### config.mk
export PLATFORM = asap7
export DESIGN_NAME = regfile
export DESIGN_NICKNAME = d
export VERILOG_FILES = /design/src/rtl/regfile.sv
export SDC_FILE = /design/constraint.sdc
export NUM_CORES = 2
export LEC_CHECK = 0
export ABC_CLOCK_PERIOD_IN_PS = 250
export CAP_MARGIN = 20
export CORE_MARGIN = 1
export CORE_UTILIZATION = 45
export CORNER = BC
export CTS_BUF_LIST = BUFx4_ASAP7_75t_R BUFx8_ASAP7_75t_R
export DETAILED_ROUTE_END_ITERATION = 12
export DONT_BUFFER_PORTS = 1
export SYNTH_ARGS = -nofsm -noshare
export SYNTH_HDL_FRONTEND = slang
export SYNTH_SLANG_ARGS = --single-unit
export TNS_END_PERCENT = 10
### constraint.sdc
# times in ps, capacitances in fF
create_clock -name clock -period 250 [get_ports clock]
set_input_delay 0 -clock clock [delete_from_list [all_inputs] [get_ports clock]]
set_output_delay 0 -clock clock [all_outputs]
set_load 0.5 [all_outputs]
### src/rtl/regfile.sv
// 32 x WIDTH register file: two combinational read ports, one write port and a
// priority status port into STATUS_REG; register 0 is constant zero.
module regfile #(
  parameter int WIDTH      = 32,
  parameter int REGS       = 32,
  parameter int STATUS_REG = 30,
  parameter bit BYPASS     = 1'b1,
  localparam int IDX_W     = $clog2(REGS)
) (
  input  logic             clock,
  input  logic             ctrl_reset,
  input  logic             ctrl_writeEnable,
  input  logic [IDX_W-1:0] ctrl_writeReg,
  input  logic [WIDTH-1:0] data_writeReg,
  input  logic             ctrl_statusWrite,
  input  logic [WIDTH-1:0] data_status,
  input  logic [IDX_W-1:0] ctrl_readRegA,
  input  logic [IDX_W-1:0] ctrl_readRegB,
  output logic [WIDTH-1:0] data_readRegA,
  output logic [WIDTH-1:0] data_readRegB
);

  logic             wr_en;
  logic [IDX_W-1:0] wr_idx;
  logic [WIDTH-1:0] wr_data;
  logic [WIDTH-1:0] rd_view [REGS];
  logic             hit_a;
  logic             hit_b;

  // An overflowing result must never commit, so the status write replaces
  // the normal write outright rather than merely winning on a shared index.
  always_comb begin
    wr_en   = 1'b0;
    wr_idx  = '0;
    wr_data = '0;
    if (ctrl_statusWrite) begin
      wr_en   = 1'b1;
      wr_idx  = IDX_W'(STATUS_REG);
      wr_data = data_status;
    end else if (ctrl_writeEnable && (ctrl_writeReg != '0)) begin
      wr_en   = 1'b1;
      wr_idx  = ctrl_writeReg;
      wr_data = data_writeReg;
    end
  end

  assign rd_view[0] = '0;

  for (genvar gi = 1; gi < REGS; gi++) begin : g_reg
    logic [WIDTH-1:0] reg_q;

    always_ff @(posedge clock) begin
      if (ctrl_reset) begin
        reg_q <= '0;
      end else if (wr_en && (wr_idx == IDX_W'(gi))) begin
        reg_q <= wr_data;
      end
    end

    assign rd_view[gi] = reg_q;
  end

  // wr_en already excludes index 0, so a hit implies a nonzero read index.
  assign hit_a = BYPASS && !ctrl_reset && wr_en && (ctrl_readRegA == wr_idx);
  assign hit_b = BYPASS && !ctrl_reset && wr_en && (ctrl_readRegB == wr_idx);

  assign data_readRegA = hit_a ? wr_data : rd_view[ctrl_readRegA];
  assign data_readRegB = hit_b ? wr_data : rd_view[ctrl_readRegB];

endmodule
## Yosys cells after proc, flatten, opt, wreduce, memory -nomap -nowiden

Index checks and enable logic that the tools add are counted.

| operators by class | value |
|---|---|
| $lt $le $gt $ge | 2 |
| equality and inequality tests | 33 |
| muxes and demuxes | 14 |
| bitwise operators | 2 |
| reductions and logical operators | 37 |

Operators by type and width:

| kind | count |
|---|---|
| binary-select mux 32 bit (select 5 bit) | 2 |
| 2-to-1 mux 32 bit | 8 |
| == test 5 bit, second input constant | 16 |
| == test 5 x 4 -> 1 bit, second input constant | 8 |
| logical AND 1 bit | 35 |
| == test 5 x 3 -> 1 bit, second input constant | 4 |
| greater-or-equal comparator 6 bit, second input constant | 2 |
| NOT 5 -> 6 bit | 2 |
| == test 5 x 2 -> 1 bit, second input constant | 2 |
| == test 5 bit | 2 |
| 2-to-1 mux 5 bit | 2 |
| == test 5 x 1 -> 1 bit, second input constant | 1 |
| nonzero test 5 bit | 1 |
| 2-to-1 mux 1 bit | 2 |
| logical NOT 1 bit | 1 |

| word-level totals | value |
|---|---|
| word-level logic and storage cells | 119 |
| bits of input ports | 83 |
| output and inout port bits | 64 |
| register bits | 992 |

## Longest topological paths before layout

| logic depth | value |
|---|---|
| word-level depth | 7 |
| mapped depth | 9 |
| mapped depth without buffers | 6 |

## Least setup slack after synthesis

No wires, ideal clock.

| path | value |
|---|---|
| path type | input port to flip-flop |
| start | in ctrl_statusWrite |
| end | reg g_reg[4].reg_q[10] |
| setup time | 15.2 ps |
| arrival time | 162.1 ps |
| setup slack | 72.7 ps |
| data required time | 234.8 ps |
| buffers on the path | 3 |
| stages | 9 |
| path through | BUFx6f INVx4 NAND2x1 OR3x1 OR4x1 BUFx3 BUFx4f NAND2x1 OA211x2 |

| on the way | value |
|---|---|
| longest elaborated chain between the ends | 3 |
| elaborated cells on any way between the ends | 5 |
| those cells by class | 1 x eq/ne; 3 x mux; 1 x reduce/logical |

Ends and longest elaborated chain:

| item | line | source |
|---|---|---|
| start, declared | 15 | `input logic ctrl_statusWrite,` |
| 2-to-1 mux 5 bit | 36 | `if (ctrl_statusWrite) begin` |
| == test 5 x 3 -> 1 bit | 55 | `end else if (wr_en && (wr_idx == IDX_W'(gi))) begin` |
| logical AND 1 bit | 55 |  |
| end signal, assigned | 56 | `reg_q <= wr_data;` |
| end, declared | 50 | `logic [WIDTH-1:0] reg_q;` |

Parallel ways exist; a longest one is shown, timed or not.
A chain may end at the register's enable or synchronous reset.

## Final worst setup path

| path | value |
|---|---|
| start | reg g_reg[6].reg_q[9] |
| end | out data_readRegA[9] |

| on the way | value |
|---|---|
| longest elaborated chain between the ends | 4 |

Ends and longest elaborated chain:

| item | line | source |
|---|---|---|
| start, declared | 50 |  |
| start signal, assigned | 56 |  |
| binary-select mux 32 bit (select 5 bit) | 67 | `assign data_readRegA = hit_a ? wr_data : rd_view[ctrl_readRegA];` |
| 2-to-1 mux 32 bit (not written as such) (2 in series) | 67 |  |
| 2-to-1 mux 32 bit | 67 |  |
| end, declared | 19 | `output logic [WIDTH-1:0] data_readRegA,` |

No other way between the ends. The select of a mux whose other input is x is not followed.

==> metrics.json <==
{
  "run_status": {"value": "finished, violations left"},
  "violations_in_the_final_reports": {"value": "setup timing"},
  "number_of_inserted_diodes": {"value": 0},
  "worstReg2RegStart": {"value": "g_reg[7].reg_q[21]$_SDFFE_PP0P_"},
  "detailroute.via_count": {"value": 74330},
  "place_congestion": {"value": 0.6187},
  "drt_iter0_markers": {"value": 2393},
  "clock-root-buffer": {"value": "BUFx8_ASAP7_75t_R"},
  "sequential_to_total_area_share_from_yosys_stat": {"value": 33.17, "unit": "%"},
  "final.setup.worst_slack": {"value": -13.41, "unit": "ps"},
  "die_h": {"value": 46.02, "unit": "µm"},
  "p_leak": {"value": 648.4, "unit": "nW"},
  "hold_class": {"value": "in2reg"},
  "critical_path.n_buffers_inverters": {"value": 0},
  "number_of_levels_the_h_tree_was_split_into": {"value": 3},
  "tot_gr_track_use": {"value": 16.42, "unit": "%"},
  "share_clk_of_total_power": {"value": 39.0, "unit": "%"},
  "placementRows": {"value": 162},
  "layout-drive-gt1-share": {"value": 44.86, "unit": "%"},
  "critical_path_arrival": {"value": 263, "unit": "ps"},
  "ys_top_cells_by_area": {"value": "DFFHQNx1_ASAP7_75t_R (33%), OA211x2_ASAP7_75t_R (23%), NAND2x1_ASAP7_75t_R (15%)"},
  "r2r-end": {"value": "g_reg[7].reg_q[21]$_SDFFE_PP0P_"},
  "grt_pass1_vias": {"value": 60540},
  "cts-buffers-inserted": {"value": 120},
  "grt_first_pass_wirelength": {"value": 41420, "unit": "µm"},
  "place.port_buffers": {"value": 0},
  "dp.final_hpwl": {"value": 18230, "unit": "µm"},
  "fillers": {"value": 9645},
  "crit_path_max_incr_delay": {"value": 47, "unit": "ps"},
  "yosys_warnings": {"value": 1},
  "worstPathMaxFanout": {"value": 3},
  "cts_tree": {"value": "built"},
  "netlist_top_cells_count": {"value": "OA211x2_ASAP7_75t_R (1,708), NAND2x1_ASAP7_75t_R (1,540), DFFHQNx1_ASAP7_75t_R (992), BUFx2_ASAP7_75t_R (593), AO21x1_ASAP7_75t_R (446)"},
  "registers.top_by_ff_count": {"value": "g.reg_q"},
  "clock_path_buffers": {"value": 3},
  "sw_frac_of_total": {"value": 26.77, "unit": "%"},
  "total_switching_power": {"value": 3.815, "unit": "mW"},
  "cts_num_sinks": {"value": 992},
  "synth_comb_area_leader": {"value": "compound AO/OA/AOI/OAI gates"},
  "synthesized_area_fraction_occupied_by_and_or_nand_nor_cells": {"value": 22.54, "unit": "%"},
  "multi_input_comb_area": {"value": 497.4, "unit": "µm²"},
  "comb_power_share": {"value": 17.5, "unit": "%"},
  "portion_of_synthesized_cell_area_occupied_by_the_leading_cell_type": {"value": 33.17, "unit": "%"},
  "finish.instance_area": {"value": 918.5, "unit": "µm²"},
  "final.setup.tns": {"value": -554.7, "unit": "ps"},
  "syn-num-nets": {"value": 7161},
  "insertion_delay": {"value": 83, "unit": "ps"},
  "synth_seq_cells": {"value": 992},
  "overflow_left_after_global_routing": {"value": 0},
  "worstSetupStartpointType": {"value": "flip-flop"},
  "die_x": {"value": 46.02, "unit": "µm"},
  "postSynthAreaPerCell": {"value": 0.1232, "unit": "µm²"},
  "synth_area_leader_cell": {"value": "DFFHQNx1_ASAP7_75t_R"},
  "post_dp_cell_area": {"value": 863.7, "unit": "µm²"},
  "worstSetupEndpointType": {"value": "output pin"},
  "floorplan.initialDensity": {"value": 45.36, "unit": "%"},
  "flip_flop_count_of_the_largest_register_all_copies_and_words_added": {"value": 992},
  "syn_area": {"value": 872.1, "unit": "µm²"},
  "power.internal": {"value": 10.43, "unit": "mW"},
  "finalWirelength": {"value": 30270, "unit": "µm"},
  "hold-path-endpoint": {"value": "g_reg[11].reg_q[7]$_SDFFE_PP0P_"},
  "r2r_cells": {"value": 4},
  "timing_hold_violations_final": {"value": 0},
  "setup_violations": {"value": 64},
  "worst_setup_hold_path_clk_slew": {"value": 12, "unit": "ps"},
  "critical-path-top-delay-family": {"value": "compound AO/OA/AOI/OAI gates"},
  "vias_per_cell": {"value": 9.856},
  "cpMaxStageDelayCell": {"value": "DFFHQNx1_ASAP7_75t_R"},
  "biggestRegsByFlops": {"value": "g.reg_q: 992 flops"},
  "post-route-period-util": {"value": 105.4, "unit": "%"},
  "setup_repair_after_global_routing_missed_its_margin": {"value": "true"},
  "seq_power_share": {"value": 43.5, "unit": "%"},
  "final_net_count": {"value": 7119},
  "flow.area_growth_from_synthesis": {"value": 5.320, "unit": "%"},
  "max-cap-violations": {"value": 0},
  "die_area": {"value": 2118, "unit": "µm²"},
  "synth_adder_area_share": {"value": 0, "unit": "%"},
  "worst-slew-pin-transition": {"value": 218.4, "unit": "ps"},
  "fin_skew": {"value": 0, "unit": "ps"},
  "final_period_minus_worst_setup_slack": {"value": 263.4, "unit": "ps"},
  "holdCritStartpoint": {"value": "data_writeReg[7]"},
  "relative_slew_slack": {"value": 31.76, "unit": "%"},
  "power_density": {"value": 15510, "unit": "nW/µm²"},
  "instance_count_of_the_mapped_netlist": {"value": 7078},
  "synth_flop_cell": {"value": "DFFHQNx1_ASAP7_75t_R"},
  "slew_viol_final": {"value": 0},
  "synth_compound_gate_area_share": {"value": 34.15, "unit": "%"},
  "synthMostInstantiatedCell": {"value": "OA211x2_ASAP7_75t_R"},
  "design.portCount": {"value": 147},
  "r2r_slack": {"value": 137, "unit": "ps"},
  "required": {"value": 250, "unit": "ps"},
  "detail_route.drc_violations": {"value": 0},
  "ant_nets_after_route": {"value": 0},
  "share_of_flip_flops_with_an_asynchronous_set_or_reset": {"value": 0, "unit": "%"},
  "crit_chain": {"value": "NAND2x1 -> OA211x2 -> OR3x1 -> AO33x2 -> AND2x2 -> AO22x2"},
  "critical_path_class": {"value": "reg2out"},
  "drt_pass1_iterations": {"value": 5},
  "hold-path-cell-count": {"value": 5},
  "coreArea": {"value": 1923, "unit": "µm²"},
  "synth-xor-area-share": {"value": 0.1655, "unit": "%"},
  "post_synth_num_cell_types": {"value": 39},
  "pre_cts_setup_slack": {"value": -40.77, "unit": "ps"},
  "largest_net_degree_at_the_start_of_global_routing": {"value": 158},
  "ff_latch_area": {"value": 289.3, "unit": "µm²"},
  "hold_ws": {"value": 6.675, "unit": "ps"},
  "routedWlPerCell": {"value": 4.014, "unit": "µm"},
  "achievable-frequency": {"value": 3796, "unit": "MHz"},
  "irDropWorstVdd": {"value": 6810, "unit": "µV"}
}
area by class of cell:
cell class / instances / area share [%]
Timing Repair Buffer: 677 / 7.357
Inverter: 442 / 2.124
Clock buffer: 187 / 3.340
Tap cell: 406 / 1.289
Clock inverter: 34 / 0.2508
Multi-Input combinational cell: 4803 / 54.15
Sequential cell: 992 / 31.49
per-layer routing:
metal,GRT usage (%),wire (µm),vias up
M4,6.277,4735,744
M6,0,16,4
M7,0.03393,6,-
M2,37.93,10340,41360
M5,3.928,1139,22
M3,32.21,14030,6983
M1,-,-,25210
power by group through the flow:
stage | Sequential (mW) | Clock (mW) | Combinational [mW]
detailed placement | 6.39 | 0 | 2.31
CTS | 6.21 | 5.55 | 2.43
global route | 6.20 | 5.75 | 2.54
floorplan | 6.38 | 0 | 1.93
finish | 6.20 | 5.56 | 2.49
global placement | 6.39 | 0 | 2.31
stage by stage:
stage	power (mW)	cells	util, %
3_5_place_dp	8.702	7052	44.92
3_3_place_gp	8.701	7052	44.92
4_1_cts	14.19	7529	47.68
2_1_floorplan	8.311	7078	-
5_1_grt	14.50	7541	47.78
6_report	14.25	7541	47.78
worst register-to-register path, delay by kind of cell (launching register included):
family          cells  stage delay, ps
flops               1              46
buf+inv             2              32
compound gates      1              26
simple gates        1               6
how the worst max path moves through the flow:
stage | from | to | slack (ps) | cells after the start
after floorplan | ctrl_statusWrite | g_reg[4].reg_q[10]$_SDFFE_PP0P_ | 73 | 9
after CTS | g_reg[6].reg_q[6]$_SDFFE_PP0P_ | data_readRegA[6] | -23 | 6
after global routing | g_reg[6].reg_q[6]$_SDFFE_PP0P_ | data_readRegA[6] | -25 | 6
after detailed placement | ctrl_readRegA[1] | data_readRegA[1] | -41 | 6
after global placement | ctrl_readRegA[1] | data_readRegA[21] | -43 | 9
final | g_reg[6].reg_q[9]$_SDFFE_PP0P_ | data_readRegA[9] | -13 | 6
logic make-up after synthesis:
| kind of cell | after synthesis |
|---|---|
| DFF | 992 |
| and+or+nand+nor | 2217 |
| xor gates and xnor gates | 9 |
| AOI/OAI and AO/OA | 2577 |
| buffers and inverters | 1283 |
placed cells by master, fill, tap and decap left out, drive strengths merged, types with 9 or more instances in the layout:
master / n
AND2: 257
AO21: 447
AO22: 96
AO221: 64
AO33: 64
AOI211: 52
AOI22: 65
BUF: 864
DFFHQN: 992
INV: 476
NAND2: 1544
NOR2: 67
OA21: 77
OA211: 1708
OR2: 62
OR3: 146
OR4: 130
XNOR2: 9
timing repair:
action                                 in CTS  in global routing
hold buffers                              242                  0
pin swaps                                   9                  8
setup buffers                              12                 11
gates resized for setup                    14                 10
endpoints found under the hold margin     992                  0
setup endpoints to repair                  64                 64
cloned                                      2                  1
Note: power is estimated with default switching activity, not from simulation.
